[src/rtl/calc_seq_if.sv]
// Drive/readback bundle between the calc_seq self-test initiator and the calc block.
// master = sequencer side, slave = calc side.
interface calc_seq_if;
   logic        calc_rst;
   logic        calc_btnl;
   logic        calc_btnc;
   logic        calc_btnr;
   logic        calc_btnd;
   logic [15:0] calc_sw;
   logic [15:0] calc_led;

   modport master (
      output calc_rst, calc_btnl, calc_btnc, calc_btnr, calc_btnd, calc_sw,
      input  calc_led
   );

   modport slave (
      input  calc_rst, calc_btnl, calc_btnc, calc_btnr, calc_btnd, calc_sw,
      output calc_led
   );
endinterface

[src/rtl/calc_seq.sv]
// Self-test initiator: resets calc, plays a fixed (op, operand, expected) program and tallies mismatches.
// Optional macro CALC_SEQ_STOP_ON_FAIL_EN ends the run at the first mismatch.
module calc_seq #(
   parameter int WAIT_CYC  = 2,
   parameter int NUM_STEPS = 9
) (
   input  logic       clk,
   input  logic       btnu,
   input  logic       start,
   calc_seq_if.master cbus,
   output logic       busy,
   output logic       done,
   output logic       pass,
   output logic [3:0] step,
   output logic [3:0] err_cnt,
   output logic [3:0] fail_idx
);

   typedef enum logic [2:0] {
      S_IDLE, S_RST, S_SETUP, S_FIRE, S_WAIT, S_CHECK, S_DONE
   } state_t;

   localparam logic [3:0] WAIT_LD = 4'(WAIT_CYC);
   localparam logic [3:0] LAST    = 4'(NUM_STEPS - 1);

   state_t     state;
   logic [3:0] wcnt;

   // Program ROM, drive half: {btnl, btnc, btnr, sw}
   function automatic logic [18:0] rom_drv(input logic [3:0] idx);
      case (idx)
         4'd0:    rom_drv = {3'b010, 16'h354A};
         4'd1:    rom_drv = {3'b011, 16'h1234};
         4'd2:    rom_drv = {3'b001, 16'h1001};
         4'd3:    rom_drv = {3'b000, 16'hF0F0};
         4'd4:    rom_drv = {3'b111, 16'h1FA2};
         4'd5:    rom_drv = {3'b010, 16'h6AA2};
         4'd6:    rom_drv = {3'b101, 16'h0004};
         4'd7:    rom_drv = {3'b110, 16'h0001};
         4'd8:    rom_drv = {3'b100, 16'h46FF};
         default: rom_drv = '0;
      endcase
   endfunction

   function automatic logic [15:0] rom_exp(input logic [3:0] idx);
      case (idx)
         4'd0:    rom_exp = 16'h354A;
         4'd1:    rom_exp = 16'h2316;
         4'd2:    rom_exp = 16'h3317;
         4'd3:    rom_exp = 16'h3010;
         4'd4:    rom_exp = 16'h2FB2;
         4'd5:    rom_exp = 16'h9A54;
         4'd6:    rom_exp = 16'hA540;
         4'd7:    rom_exp = 16'hD2A0;
         4'd8:    rom_exp = 16'h0001;
         default: rom_exp = '0;
      endcase
   endfunction

   function automatic logic [3:0] sat_inc(input logic [3:0] v);
      sat_inc = (v == 4'hF) ? v : v + 4'd1;
   endfunction

   logic [18:0] cur_drv, nxt_drv;
   logic        mismatch, last, stop;
   logic [3:0]  err_nxt;

   assign cur_drv  = rom_drv(step);
   assign nxt_drv  = rom_drv(step + 4'd1);
   assign mismatch = (cbus.calc_led != rom_exp(step));
   assign last     = (step == LAST);
   assign err_nxt  = mismatch ? sat_inc(err_cnt) : err_cnt;

`ifdef CALC_SEQ_STOP_ON_FAIL_EN
   assign stop = last || mismatch;
`else
   assign stop = last;
`endif

   always_ff @(posedge clk) begin
      if (btnu) begin
         state          <= S_IDLE;
         wcnt           <= '0;
         busy           <= 1'b0;
         done           <= 1'b0;
         pass           <= 1'b0;
         step           <= '0;
         err_cnt        <= '0;
         fail_idx       <= 4'hF;
         cbus.calc_rst  <= 1'b0;
         cbus.calc_btnl <= 1'b0;
         cbus.calc_btnc <= 1'b0;
         cbus.calc_btnr <= 1'b0;
         cbus.calc_btnd <= 1'b0;
         cbus.calc_sw   <= '0;
      end else begin
         case (state)
            S_IDLE, S_DONE: begin
               if (start) begin
                  state         <= S_RST;
                  cbus.calc_rst <= 1'b1;
                  busy          <= 1'b1;
                  done          <= 1'b0;
                  pass          <= 1'b0;
                  step          <= '0;
                  err_cnt       <= '0;
                  fail_idx      <= 4'hF;
               end
            end
            S_RST: begin
               cbus.calc_rst <= 1'b0;
               {cbus.calc_btnl, cbus.calc_btnc, cbus.calc_btnr, cbus.calc_sw} <= cur_drv;
               state <= S_SETUP;
            end
            S_SETUP: begin
               cbus.calc_btnd <= 1'b1;
               state          <= S_FIRE;
            end
            S_FIRE: begin
               cbus.calc_btnd <= 1'b0;
               wcnt           <= WAIT_LD;
               state          <= S_WAIT;
            end
            S_WAIT: begin
               wcnt <= wcnt - 4'd1;
               if (wcnt == 4'd1) state <= S_CHECK;
            end
            S_CHECK: begin
               err_cnt <= err_nxt;
               if (mismatch && fail_idx == 4'hF) fail_idx <= step;
               // Leaving the program releases every calc drive so the board idles quietly.
               if (stop) begin
                  state          <= S_DONE;
                  busy           <= 1'b0;
                  done           <= 1'b1;
                  pass           <= (err_nxt == 4'd0);
                  cbus.calc_btnl <= 1'b0;
                  cbus.calc_btnc <= 1'b0;
                  cbus.calc_btnr <= 1'b0;
                  cbus.calc_sw   <= '0;
               end else begin
                  step  <= step + 4'd1;
                  {cbus.calc_btnl, cbus.calc_btnc, cbus.calc_btnr, cbus.calc_sw} <= nxt_drv;
                  state <= S_SETUP;
               end
            end
            default: state <= S_IDLE;
         endcase
      end
   end

endmodule

[src/flat_wrapper.sv]
// flat-port wrapper written by rule: the top's interface ports become plain ports
module calc_seq_flat 
#(
   parameter int WAIT_CYC  = 2,
   parameter int NUM_STEPS = 9
)
  (clk, btnu, start, busy, done, pass, step, err_cnt, fail_idx, cbus_calc_rst, cbus_calc_btnl, cbus_calc_btnc, cbus_calc_btnr, cbus_calc_btnd, cbus_calc_sw, cbus_calc_led);
  calc_seq_if cbus_i ();
  input  logic clk;
  input  logic btnu;
  input  logic start;
  output logic busy;
  output logic done;
  output logic pass;
  output logic [3:0] step;
  output logic [3:0] err_cnt;
  output logic [3:0] fail_idx;
  output wire logic [$bits(cbus_i.calc_rst)-1:0] cbus_calc_rst;
  output wire logic [$bits(cbus_i.calc_btnl)-1:0] cbus_calc_btnl;
  output wire logic [$bits(cbus_i.calc_btnc)-1:0] cbus_calc_btnc;
  output wire logic [$bits(cbus_i.calc_btnr)-1:0] cbus_calc_btnr;
  output wire logic [$bits(cbus_i.calc_btnd)-1:0] cbus_calc_btnd;
  output wire logic [$bits(cbus_i.calc_sw)-1:0] cbus_calc_sw;
  input wire logic [$bits(cbus_i.calc_led)-1:0] cbus_calc_led;
  assign cbus_calc_rst = cbus_i.calc_rst;
  assign cbus_calc_btnl = cbus_i.calc_btnl;
  assign cbus_calc_btnc = cbus_i.calc_btnc;
  assign cbus_calc_btnr = cbus_i.calc_btnr;
  assign cbus_calc_btnd = cbus_i.calc_btnd;
  assign cbus_calc_sw = cbus_i.calc_sw;
  assign cbus_i.calc_led = cbus_calc_led;
  calc_seq #(.WAIT_CYC(WAIT_CYC), .NUM_STEPS(NUM_STEPS)) u_core (.clk(clk), .btnu(btnu), .start(start), .cbus(cbus_i), .busy(busy), .done(done), .pass(pass), .step(step), .err_cnt(err_cnt), .fail_idx(fail_idx));
endmodule
[config.mk]
export PLATFORM = ihp-sg13g2
export DESIGN_NAME = calc_seq_flat
export DESIGN_NICKNAME = d
export VERILOG_FILES = /design/src/rtl/calc_seq_if.sv /design/src/rtl/calc_seq.sv /design/src/flat_wrapper.sv
export SDC_FILE = /design/constraint.sdc
export NUM_CORES = 1
export LEC_CHECK = 0
export BUFFER_PORTS_ARGS = -buffer_cell sg13g2_buf_2
export CORE_MARGIN = 25
export CORE_UTILIZATION = 35
export DETAILED_ROUTE_END_ITERATION = 6
export PLACE_DENSITY_LB_ADDON = 0.25
export SLEW_MARGIN = 20
export SYNTH_ARGS = -nofsm -noshare
export SYNTH_HDL_FRONTEND = slang
export SYNTH_SLANG_ARGS = --single-unit
[constraint.sdc]
create_clock -name clk -period 2.15 [get_ports clk]
set_clock_uncertainty 0.1 [all_clocks]
set_input_delay 0.1075 -clock clk [delete_from_list [all_inputs] [get_ports clk]]
set_output_delay 0.1075 -clock clk [all_outputs]
set_load 0.01 [all_outputs]
Word-level counts from Yosys, hierarchy flattened
Memory sizes are Yosys's and may differ from the RTL's. A register that Yosys moved wholly into a read port is not among the register bits.
Index checks and enable logic that the tools add are counted.
{"block": "totals", "regBits": 43, "mem_bits_ro": 864, "in_bits": 19, "elab_cells": 87, "n_memories": 3}
{"name": "(no name shown)", "words": 16, "word_bits": 19, "read_ports": 1, "rd_ports_with_merged_regs": 0, "wr": 0, "line_no": "calc_seq.sv:31", "rtl": "case (idx)"}
{"name": "(no name shown)", "words": 16, "word_bits": 19, "read_ports": 1, "rd_ports_with_merged_regs": 1, "wr": 0, "line_no": "calc_seq.sv:31"}
{"name": "(no name shown)", "words": 16, "word_bits": 16, "read_ports": 1, "rd_ports_with_merged_regs": 1, "wr": 0, "line_no": "calc_seq.sv:46", "rtl": "case (idx)"}
{"block": "classes", "addsub": 3, "eq_ne": 16, "mux": 36, "reduce_logical": 15}
{"op": "$mux W4", "count": 10}
{"op": "$pmux W16 S2", "count": 1}
{"op": "$pmux W4 S2", "count": 4}
{"op": "$pmux W3 S6", "count": 1}
{"op": "$mux W16", "count": 1}
{"op": "$ne A16 B16 Y1", "count": 1}
{"op": "$pmux W1 S2", "count": 8}
{"op": "$eq A4 B4 Y1 const B", "count": 3}
{"op": "$reduce_bool A2 Y1", "count": 5}
{"op": "$eq A3 B3 Y1 const B", "count": 3}
{"op": "$mux W3", "count": 3}
{"op": "$reduce_and A3 Y1", "count": 3}
{"op": "$add A4 B1 Y4 const B", "count": 2}
{"op": "$mux W1", "count": 8}
{"op": "$eq A3 B2 Y1 const B", "count": 2}
{"op": "$ne A2 B1 Y1 const B", "count": 3}
{"op": "$reduce_and A2 Y1", "count": 3}
{"op": "$eq A4 B1 Y1 const B", "count": 1}
{"op": "$logic_not A4 Y1", "count": 1}
{"op": "$ne A2 B2 Y1 const B", "count": 2}
{"op": "$sub A4 B1 Y4 const B", "count": 1}
{"op": "$eq A3 B1 Y1 const B", "count": 1}
{"op": "$logic_not A3 Y1", "count": 1}
{"op": "$reduce_or A2 Y1", "count": 1}
{"op": "$logic_and A1 B1 Y1", "count": 1}

Longest topological paths before layout
Gate-level depths: netlist (run 1).
{"block": "logic_depth", "ltp_word": 6, "depth_mapped": 9, "ltp_nobuf": 7}

Least setup slack after synthesis (run 1)
OpenSTA, ideal clock, no wires.
{"block": "synth_timing", "kind": "reg2reg", "from": "register u_core.step[2]", "to": "register (tool-made name)", "setup_time_ns": 0.138, "t_arrival_ns": 1.113, "t_required_ns": 1.912, "setup_slack_ns": 0.799, "stages_incl_launch_ff": 10, "n_path_buf": 3, "path_cell_list": "dfrbpq_1 -> buf_2 -> nand3_1 -> o21ai_1 -> o21ai_1 -> buf_2 -> or2_1 -> inv_1 -> buf_2 -> a221oi_1"}
{"item": "start: declaration", "line_no": "calc_seq.sv:14", "rtl": "output logic [3:0] step,"}
{"item": "start signal: assignment", "line_no": "calc_seq.sv:142", "rtl": "step <= step + 4'd1;"}

Worst setup path in the final report (run 1)
{"block": "layout_timing", "from": "register u_core.state[2]", "to": "register, netlist name u_core.cur_drv[2]"}
{"block": "layout_between", "elab_chain_len": 6, "word_cells_on_any_way": 11, "cone_classes": "eq/ne: 4; mux: 3; reduce/logical: 4"}
{"item": "start: declaration", "line_no": "calc_seq.sv:26", "rtl": "state_t state;"}
{"item": "start signal: assignment", "line_no": "calc_seq.sv:82", "rtl": "state <= S_IDLE;"}
{"item": "start signal: assignment", "line_no": "calc_seq.sv:100", "rtl": "state <= S_RST;"}
{"item": "start signal: assignment", "line_no": "calc_seq.sv:113", "rtl": "state <= S_SETUP;"}
{"item": "$eq A3 B3 Y1 / $logic_not A3 Y1 (equally long branches)", "line_no": "calc_seq.sv:97", "rtl": "case (state)"}
{"item": "$reduce_or A2 Y1", "line_no": "calc_seq.sv:97"}
{"item": "$ne A2 B2 Y1 (no line) / $reduce_bool A2 Y1 (equally long branches)"}
{"item": "$reduce_and A3 Y1 (no line)"}
{"item": "$mux W4 (no line) * (2 in series)"}
Every way passes the cells marked *; elsewhere a longest branch is shown, timed or not.
A chain may end at the register's enable or synchronous reset.

==> key figures, run 1 <==
Floorplan
  • Die area: 0.0371 mm²
  • Die W: just under 200 µm
  • CORE AREA: 0.0199 mm²
  • Initial Util: 35.8%
  • Tap Count: 0
  • Row count: 37
  • Top-level port count: 55
  • Height of the die: 193 µm

Synthesis
  • Yosys top cell area share: 52.4%
  • Post-synthesis register bit count: 76
  • Area contributors post-synth: dfrbpq_1 (52%), nor2_1 (5.5%), a21oi_1 (5.2%)
  • Average cell area after synthesis: 16.5 µm²
  • Most common cell in the netlist: dfrbpq_1
  • Predominant post-synthesis flop cell: dfrbpq_1
  • Cell Area, Synth: between 0.007 and 0.008 mm²
  • Synth top cells by count: dfrbpq_1 (76), nor2_1 (54), a21oi_1 (41)
  • Yosys top cell by area: dfrbpq_1
  • Synth unique cells: 34
  • Synth warn: 1
  • Register area share after synthesis: 52.4%
  • Syn Inst Count: 431

STA
  • Min Clock Period, post-route: approximately 1.8 ns
  • Final Hold Fails: 0
  • Post-route setup TNS: 0 ns
  • FMAX: 558 MHz
  • Fin. max-slew vios: 0
  • Setup ws final: about 0.36 ns
  • RSZ-0062 raised after global routing: no
  • Final Cycle Share: a little over four fifths
  • Max_slew headroom: 85.6%
  • Max-fanout violation count: 1
  • Measured slew at the worst slew-check pin: 0.361 ns
  • Final setup fails: 0

Critical path
  • Critical Path Sink Type: flip-flop
  • FF-to-FF End: u_core.cur_drv[2]
  • RR Startpoint: u_core.state[2]
  • Maximum net fanout on the critical path: 8
  • Cell Chain, Critical Path: nand3b_1 > buf_1 > o21ai_1 > nor2_1 > buf_1 > nor3_1 > a21oi_1 > o21ai_1
  • Worst Path Class, Setup: reg2reg
  • CP arrival: 1.85 ns
  • CP max stage delay: approximately 0.27 ns
  • R2R cell count: 8
  • R2R Setup Slk: 0.36 ns
  • CP max stage cell: nand3b_1
  • Worst path required time: 2.21 ns
  • Startpoint Class: flip-flop

Global route
  • Antenna violations before repair: 0
  • First-pass GRT wire length: about 23000 µm
  • GRT overflow: 0
  • Number of global-route vias before repair: 3494
  • Largest net degree at the start of global routing: 17
  • GRT Total Usage: 5.68%

Layout
  • Antenna Cells: 0
  • Area delta synth->final: 26.4%
  • Register area: 0.00372 mm²
  • Fillers: 1206
  • Nets: 610
  • Multi-input logic area: 0.00302 mm²
  • Layout cell share with drive strength beyond 1: 13.5%

Power
  • Power, Total: 3.70 mW
  • Peak supply drop: 8170 µV
  • P_leak: between 700 and 800 nW
  • PD cells: 411 mW/mm²

Route
  • Via count: 3420
  • Drt pass-1 iters: 4
  • Drt total wl: 15000 µm
  • Vias per cell: 5.77
  • Drc violations: 0
  • Metal4 wire length: 634 µm
  • WL/cell: 25.3 µm
  • WL Metal2: just under 8000 µm
  • Initial DRC Count: 225
  • DR WL Metal3: around 6600 µm
  • Post-route ant nets: 0

Worst hold path
  • Min-delay src: cbus_calc_led[5]
  • Hold Path End: u_core.pass
  • Worst Hold Class: in2reg
  • Cells on Worst Hold Path: 5

Clocking
  • Max Buffers Root-to-Sink: 2
  • CTS tree: built
  • Clk sinks: 76
  • CTS clk-pin slew, worst paths: 0.03 ns
  • Total CTS buffers: 17
  • H-tree depth: 4
  • Clk root buf: buf_8
  • Clock Latency Late Sink: between 0.2 and 0.3 ns

Placed design
  • Port Buffers: 54
  • Final GP Congestion: between 0.4 and 0.5
  • DP Wirelength: 11900 µm
  • Post-Place Setup Slack: slightly below 0.4 ns

Flow run
  • Max cap viols: 0

Run status
  • Result of the run: finished, violations left
  • Violated checks: max-fanout violations
layer usage:
| layer | up-vias | GRT usage (%) | part of all wire [%] |
|---|---|---|---|
| Metal5 | - | 0 | 0 |
| Metal3 | 113 | 9.08 | 44 |
| Metal4 | 0 | 0 | 4.2 |
| Metal1 | 1795 | - | - |
| Metal2 | 1512 | 14.2 | 52 |
kinds of logic (layout without fill, tap and decap cells):
kind of cell / Yosys count / count (layout) / share of synthesized area [%]
AOI/OAI and AO/OA: 95 / 95 / 13.6
xor gates and xnor gates: 21 / 21 / 4.29
buffers and inverters: 48 / 135 / 5.03
DFF: 76 / 76 / 52.4
muxes: 8 / 8 / 2.04
other: 1 / 76 / 0.102
and+or+nand+nor: 182 / 182 / 22.6
power by group:
group,internal [mW],switching [mW]
clock,1.12,0.466
sequential,1.92,0.0152
combinational,0.0705,0.110
worst max-delay path, delay by kind of cell (launching register included):
kind                   cells  cell delay (ns)
AND/OR/NAND/NOR            3             0.62
buffers and inverters      2             0.35
AO/OA/AOI/OAI              3             0.35
flip-flops                 1             0.24
worst max path at each step:
stage                         start                 to  slack, ns  depth (start not counted)
floorplan            u_core.step[2]          flip-flop       0.80                          9
global placement    u_core.state[1]  u_core.cur_drv[0]       0.40                          8
detailed placement  u_core.state[2]          flip-flop       0.39                          7
CTS                 u_core.state[2]          flip-flop       0.37                          7
global route        u_core.state[2]  u_core.cur_drv[0]       0.20                          8
finish              u_core.state[2]  u_core.cur_drv[2]       0.36                          8
per-stage QoR:
stage | hold slack [ns] | area [µm²] | cells | util [%]
after floorplan | 0.0735 | 7650 | 506 | -
after global placement | 0.184 | 8170 | 569 | 41.1
after detailed placement | 0.188 | 8170 | 569 | 41.1
after CTS | 0.0180 | 8990 | 593 | 45.2
after global routing | 0.0431 | 8990 | 593 | 45.2
final | 0.0363 | 8990 | 593 | 45.2
cell type report:
cell class                 instances  share of cell area, %
clock buffer                      17                   8.34
clock inverter                     4                  0.242
inverter                          21                   1.33
multi-input combinational        306                   33.6
sequential                        76                   41.4
tie                               76                   6.14
timing repair buffer              93                   8.92
cells in the final DEF, fill, tap and decap left out, types with 4 or more instances in the layout:
cell type / instances
a22oi_1: 8
tiehi: 76
nor3_1: 26
mux2_1: 8
buf_2: 55
or2_1: 8
buf_16: 16
buf_1: 35
and3_1: 8
dfrbpq_1: 76
nor2b_1: 8
nand4_1: 5
xor2_1: 4
xnor2_1: 17
a221oi_1: 15
and2_1: 11
nor4_1: 5
nor2_1: 54
inv_1: 24
nand2_1: 35
a21oi_1: 41
nand3_1: 5
o21ai_1: 28
repair_timing:
item | in CTS | in global routing
gates resized for setup | 0 | 0
setup buffers | 0 | 0
hold endpoints to repair | 2 | 0
hold buffers | 3 | 0
Note: power is estimated with default switching activity, not from simulation.
==> inputs of run 2 (changes only) <==
==> constraint.sdc (replaced) <==
create_clock -name clk -period 1.5 [get_ports clk]
set_clock_uncertainty 0.1 [all_clocks]
set_input_delay 0.075 -clock clk [delete_from_list [all_inputs] [get_ports clk]]
set_output_delay 0.075 -clock clk [all_outputs]
set_load 0.01 [all_outputs]
==> key figures, run 2 (synthesis gave the netlist of run 1 again) <==
Clocking
  • Clk root buf: buf_8
  • Clock Latency Late Sink: 0.29 ns
  • H-tree depth: 4
  • CTS clk-pin slew, worst paths: 0.03 ns
  • Clk sinks: 76
  • Total CTS buffers: 17
  • Max Buffers Root-to-Sink: 2
  • Hold_buf cts: 0
  • CTS tree: built

Critical path
  • CP arrival: 1.50 ns
  • RR Startpoint: u_core.state[1]
  • CP max stage cell: and4_2
  • CP max stage delay: between 0.2 and 0.25 ns
  • Startpoint Class: flip-flop
  • Crit path buffers/inverters: 3
  • Worst path required time: 1.56 ns
  • Worst Path Class, Setup: reg2reg
  • Critical Path Sink Type: flip-flop
  • Crit. Startpoint: u_core.state[1]
  • Crit-path leading delay family: simple AND/OR/NAND/NOR gates
  • Maximum net fanout on the critical path: 6
  • Cell Chain, Critical Path: nand3b_1 > buf_4 > o21ai_1 > buf_1 > buf_1 > nor4_2 > and4_2 > a21oi_2 > o21ai_1

Route
  • Drt total wl: approximately 15000 µm
  • Top Metal Used: Metal4
  • Metal4 wire length: a little under 500 µm
  • Vias per cell: 5.56
  • Drt pass-1 iters: 5
  • Via count: 3668
  • DR WL Metal3: between 6000 and 7000 µm
  • Initial DRC Count: between 150 and 200
  • Drc violations: 0
  • WL/cell: 23.1 µm
  • WL Metal2: just over 8000 µm
  • Post-route ant nets: 0

Layout
  • Nets: a little under 700
  • Multi-input logic area: 0.00309 mm²
  • Most common cell after layout, fill and taps aside: buf_1
  • Post-layout util: 48.7%
  • Most frequent cells in the layout: buf_1 (81), tiehi (76), dfrbpq_1 (72)
  • Post-Layout Cell Count: 660
  • Fillers: 1191
  • Layout cell share with drive strength beyond 1: 19.5%
  • Register area: approximately 0.0037 mm²
  • Antenna Cells: 0
  • Area delta synth->final: 36.1%

Floorplan
  • Top-level port count: between 50 and 60
  • Die W: 193 µm
  • Height of the die: 193 µm
  • Die area: 0.0371 mm²
  • CORE AREA: 0.0199 mm²
  • Initial Util: 35.8%
  • Row count: 37
  • Tap Count: 0

Worst hold path
  • Min-delay src: btnu
  • Worst Hold Class: in2reg

STA
  • Measured slew at the worst slew-check pin: 0.263 ns
  • Final hold slack: 0.0155 ns
  • Final Cycle Share: 96.3%
  • Max_slew headroom: 89.5%
  • Fin. max-slew vios: 0
  • FMAX: between 600 and 700 MHz
  • Final setup fails: 0
  • Setup ws final: 0.0548 ns
  • Max-fanout violation count: 1
  • Final Hold Fails: 0
  • RSZ-0062 raised after global routing: yes
  • Min Clock Period, post-route: approximately 1.4 ns

Power
  • P_leak: 690 nW
  • Peak supply drop: 6910 µV
  • PD cells: 550 mW/mm²

Global route
  • GRT Total Usage: 5.66%
  • GRT overflow: 0
  • Number of global-route vias before repair: 3686
  • First-pass GRT wire length: around 23000 µm
  • Largest net degree at the start of global routing: 17
  • Antenna violations before repair: 0

Placed design
  • DP Wirelength: 12200 µm
  • Placed cells: 621
  • Final GP Congestion: 0.487
  • Post-Place Setup Slack: -0.00630 ns
  • Port Buffers: between 50 and 60

Run status
  • Violated checks: max-fanout violations
  • Result of the run: finished, violations left

Flow run
  • Max cap viols: 0
## run 2: cell count changes in the layout (fill, tap and decap cells not counted), moves of 4 or more
cell	previous run	this run
buf_1	35	81
buf_2	55	70
buf_8	1	7
dfrbpq_1	76	72
dfrbpq_2	0	4
## run 2: where the power goes
part	switching (mW)	internal, mW
Clock	0.672	1.60
Sequential	0.0235	2.75
Combinational	0.163	0.116
## run 2: what timing repair did
| item | CTS | global route |
|---|---|---|
| setup buffers | 2 | 17 |
| hold endpoints to repair | 0 | 0 |
| endpoints found under the setup margin | 7 | 42 |
| pin swaps | 3 | 18 |
| resized for setup | 3 | 36 |
## run 2: final cells by class
| class | count | area share (%) |
|---|---|---|
| Sequential cell | 76 | 38.5 |
| Multi-Input combinational cell | 306 | 32.0 |
| Timing Repair Buffer | 160 | 14.5 |
| Clock buffer | 17 | 7.74 |
| Tie cell | 76 | 5.70 |
| Inverter | 21 | 1.27 |
| Clock inverter | 4 | 0.225 |
## run 2: path summary, 6_finish.rpt
kind | slack, ns | end | cells after the start
worst max-delay path | 0.05 | u_core.cur_drv[14] | 9
worst min-delay path | 0.02 | u_core.step[1] | 3
worst max register to register | 0.05 | u_core.cur_drv[14] | 9
worst min register to register | 0.19 | u_core.cbus.calc_sw[4] | 2
## run 2: worst reg2reg max path, stage delays in order (launching register included)
cell and delay (ns):
dfrbpq_2 0.21, nand3b_1 0.11, buf_4 0.13, o21ai_1 0.10, buf_1 0.09, buf_1 0.07
nor4_2 0.16, and4_2 0.23, a21oi_2 0.04, o21ai_1 0.05
## run 2: layer usage
| layer | global-route usage (%) | up-vias |
|---|---|---|
| Metal2 | 14.1 | 1638 |
| Metal5 | 0 | - |
| Metal1 | - | 1931 |
| Metal3 | 9.13 | 99 |
| Metal4 | 0 | 0 |
## run 2: per-stage QoR
stage / power, mW / TNS, ns / cell area [µm²]
after global placement: 3.06 / 0 / 8630
final: 5.33 / 0 / 9680
after CTS: 5.37 / -0.0198 / 9430
after floorplan: 2.94 / 0 / 7650
after global routing: 5.50 / -0.0588 / 9680
after detailed placement: 3.07 / -0.00630 / 8630
==> inputs of run 3 (changes only) <==
--- a/config.mk
+++ b/config.mk
@@ -5,6 +5,7 @@
 export SDC_FILE = /design/constraint.sdc
 export NUM_CORES = 1
 export LEC_CHECK = 0
+export ABC_AREA = 1
 export BUFFER_PORTS_ARGS = -buffer_cell sg13g2_buf_2
 export CORE_MARGIN = 25
 export CORE_UTILIZATION = 35
==> key figures, run 3 <==
Worst hold path
  • Worst Hold Class: in2reg
  • Cells on Worst Hold Path: 10
  • Min-delay src: cbus_calc_led[7]

STA
  • Final hold slack: 0.187 ns
  • Min Clock Period, post-route: 1.51 ns
  • FMAX: 664 MHz
  • Setup ws final: -0.00539 ns
  • Final Hold Fails: 0
  • Final setup fails: 4
  • RSZ-0062 raised after global routing: yes
  • Max_slew headroom: 90.8%
  • Final Cycle Share: 100%
  • Fin. max-slew vios: 0
  • Max-fanout violation count: 1
  • Measured slew at the worst slew-check pin: 0.232 ns

Critical path
  • FF-to-FF End: u_core.cur_drv[2]
  • RR Startpoint: u_core.state[1]
  • R2R cell count: 10
  • CP arrival: ~1.6 ns
  • Critical Path Sink Type: flip-flop
  • Startpoint Class: flip-flop
  • Maximum net fanout on the critical path: 6
  • Worst setup endpoint: u_core.cur_drv[2]
  • Worst Path Class, Setup: reg2reg
  • R2R Setup Slk: -0.005 ns
  • Crit. Startpoint: u_core.state[1]
  • Worst path required time: roughly 1.6 ns

Route
  • Via count: 3434
  • Drt pass-1 iters: 4
  • WL/cell: around 23 µm
  • Initial DRC Count: 178
  • Post-route ant nets: 0
  • Drc violations: 0
  • Drt total wl: between 10000 and 15000 µm
  • Vias per cell: 5.35

Placed design
  • Placed Area: 0.00807 mm²
  • Port Buffers: 54
  • Placed cells: 603
  • DP Wirelength: 11700 µm
  • Final GP Congestion: 0.494

Floorplan
  • Top-level port count: between 50 and 60
  • Row count: 36
  • Tap Count: 0
  • CORE AREA: 0.0188 mm²
  • Die area: 0.0357 mm²
  • Height of the die: between 150 and 200 µm
  • Die W: 189 µm
  • Initial Util: a little over a third

Clocking
  • Clk sinks: 76
  • Clk root buf: buf_4
  • CTS clk-pin slew, worst paths: approximately 0.040 ns
  • H-tree depth: 4
  • Clock Latency Late Sink: 0.33 ns
  • Max Buffers Root-to-Sink: 2
  • CTS tree: built
  • Total CTS buffers: 17

Global route
  • GRT Total Usage: 5.64%
  • First-pass GRT wire length: 22700 µm
  • Number of global-route vias before repair: roughly 3500
  • Antenna violations before repair: 0
  • GRT overflow: 0
  • Largest net degree at the start of global routing: 17

Layout
  • Post-layout util: 46.3%
  • Nets: 659
  • Antenna Cells: 0
  • Post-route cell area: 0.00872 mm²
  • Post-Layout Cell Count: 642
  • Layout cell share with drive strength beyond 1: 18.7%
  • Area delta synth->final: 29.2%
  • Most frequent cells in the layout: tiehi (76), dfrbpq_1 (73), buf_1 (63)
  • Most common cell after layout, fill and taps aside: tiehi

Synthesis
  • Syn Inst Count: 431
  • Register area share after synthesis: approximately 55%
  • Synth top cells by count: dfrbpq_1 (76), nand2_1 (63), nor2_1 (51)
  • Synth warn: 1
  • Average cell area after synthesis: around 16 µm²
  • Most common cell in the netlist: dfrbpq_1
  • Cell Area, Synth: 0.00675 mm²
  • Yosys top cell by area: dfrbpq_1
  • Post-synthesis register bit count: 76
  • Yosys top cell area share: roughly 55%
  • Area contributors post-synth: dfrbpq_1 (55%), nand2_1 (6.8%), nor2_1 (5.5%)
  • Synth unique cells: 26
  • Predominant post-synthesis flop cell: dfrbpq_1

Run status
  • Result of the run: finished, violations left
  • Violated checks: max-fanout violations, negative setup slack

Power
  • Peak supply drop: 5690 µV
  • Power, Total: 6.70 mW
  • P_leak: about 660 nW
  • PD cells: 769 mW/mm²

Flow run
  • Max cap viols: 0
## run 3: cell types whose count changed after synthesis, moves of 9 or more
cell	previous run	this run
nor3_1	26	10
inv_1	20	48
a221oi_1	15	2
nand2_1	35	63
xor2_1	4	13
nand3_1	5	33
and2_1	11	0
xnor2_1	17	6
nor2_2	1	10
## run 3: cell families (layout without fill, tap and decap cells)
family	after synthesis	after routing	synth area share, %
AO/OA/AOI/OAI	80	80	11.4
XOR/XNOR	19	19	4.09
buffers and inverters	66	202	6.18
flip-flops	76	76	55.2
other	1	76	0.108
AND/OR/NAND/NOR	189	189	23.1
## run 3: critical path, cell delays in order, from the launching register on
cell      delay, ns
dfrbpq_2       0.21
inv_4          0.04
nand2_2        0.06
nor2_2         0.14
nand3_1        0.19
nand2_2        0.09
nor2b_2        0.04
nor2_2         0.13
nand4_1        0.18
buf_2          0.15
nand3_1        0.04
## run 3: cell type report
cell class,instances,area [µm²]
multi-input combinational,288,2640
inverter,55,328
clock buffer,17,392
tie,76,552
clock inverter,4,21.8
sequential,76,3730
fill,1183,10100
timing repair buffer,126,1050
## run 3: how the worst min path moves through the flow
stage,end,slack (ns)
2_1_floorplan,u_core.step[0],0.05
3_3_place_gp,u_core.cbus.calc_rst,0.19
3_5_place_dp,u_core.cbus.calc_sw[4],0.19
4_1_cts,u_core.cbus.calc_rst,0.21
5_1_grt,u_core.state[0],0.21
6_report,u_core.pass,0.19
## run 3: through the flow
step                      worst slack (ns)  TNS (ns)
after floorplan                      0.103         0
after global placement             -0.0427    -0.103
after detailed placement           -0.0390    -0.206
after CTS                           0.0125         0
after global routing                -0.112     -1.36
final                             -0.00539   -0.0113
## run 3: layer usage
metal / up-vias / part of all wire, % / GRT usage, % / wire, µm
Metal5: - / 0 / 0 / 0
Metal1: 1823 / - / - / -
Metal3: 110 / 43 / 8.95 / 6380
Metal4: 0 / 4.4 / 0.124 / 645
Metal2: 1501 / 52 / 14.1 / 7760
## run 3: timing repair
action,in CTS,in global routing
endpoints found under the hold margin,3,0
resized for setup,1,22
hold buffers,2,0
setup endpoints to repair,12,40
pin swaps,1,7
setup buffers,2,15
## run 3: power breakdown
part / switching, mW / total, mW / internal [mW]
clock network: 0.553 / 1.36 / 0.811
logic: 0.933 / 1.60 / 0.664
registers: 0.237 / 3.74 / 3.50
total: 1.72 / 6.70 / 4.98
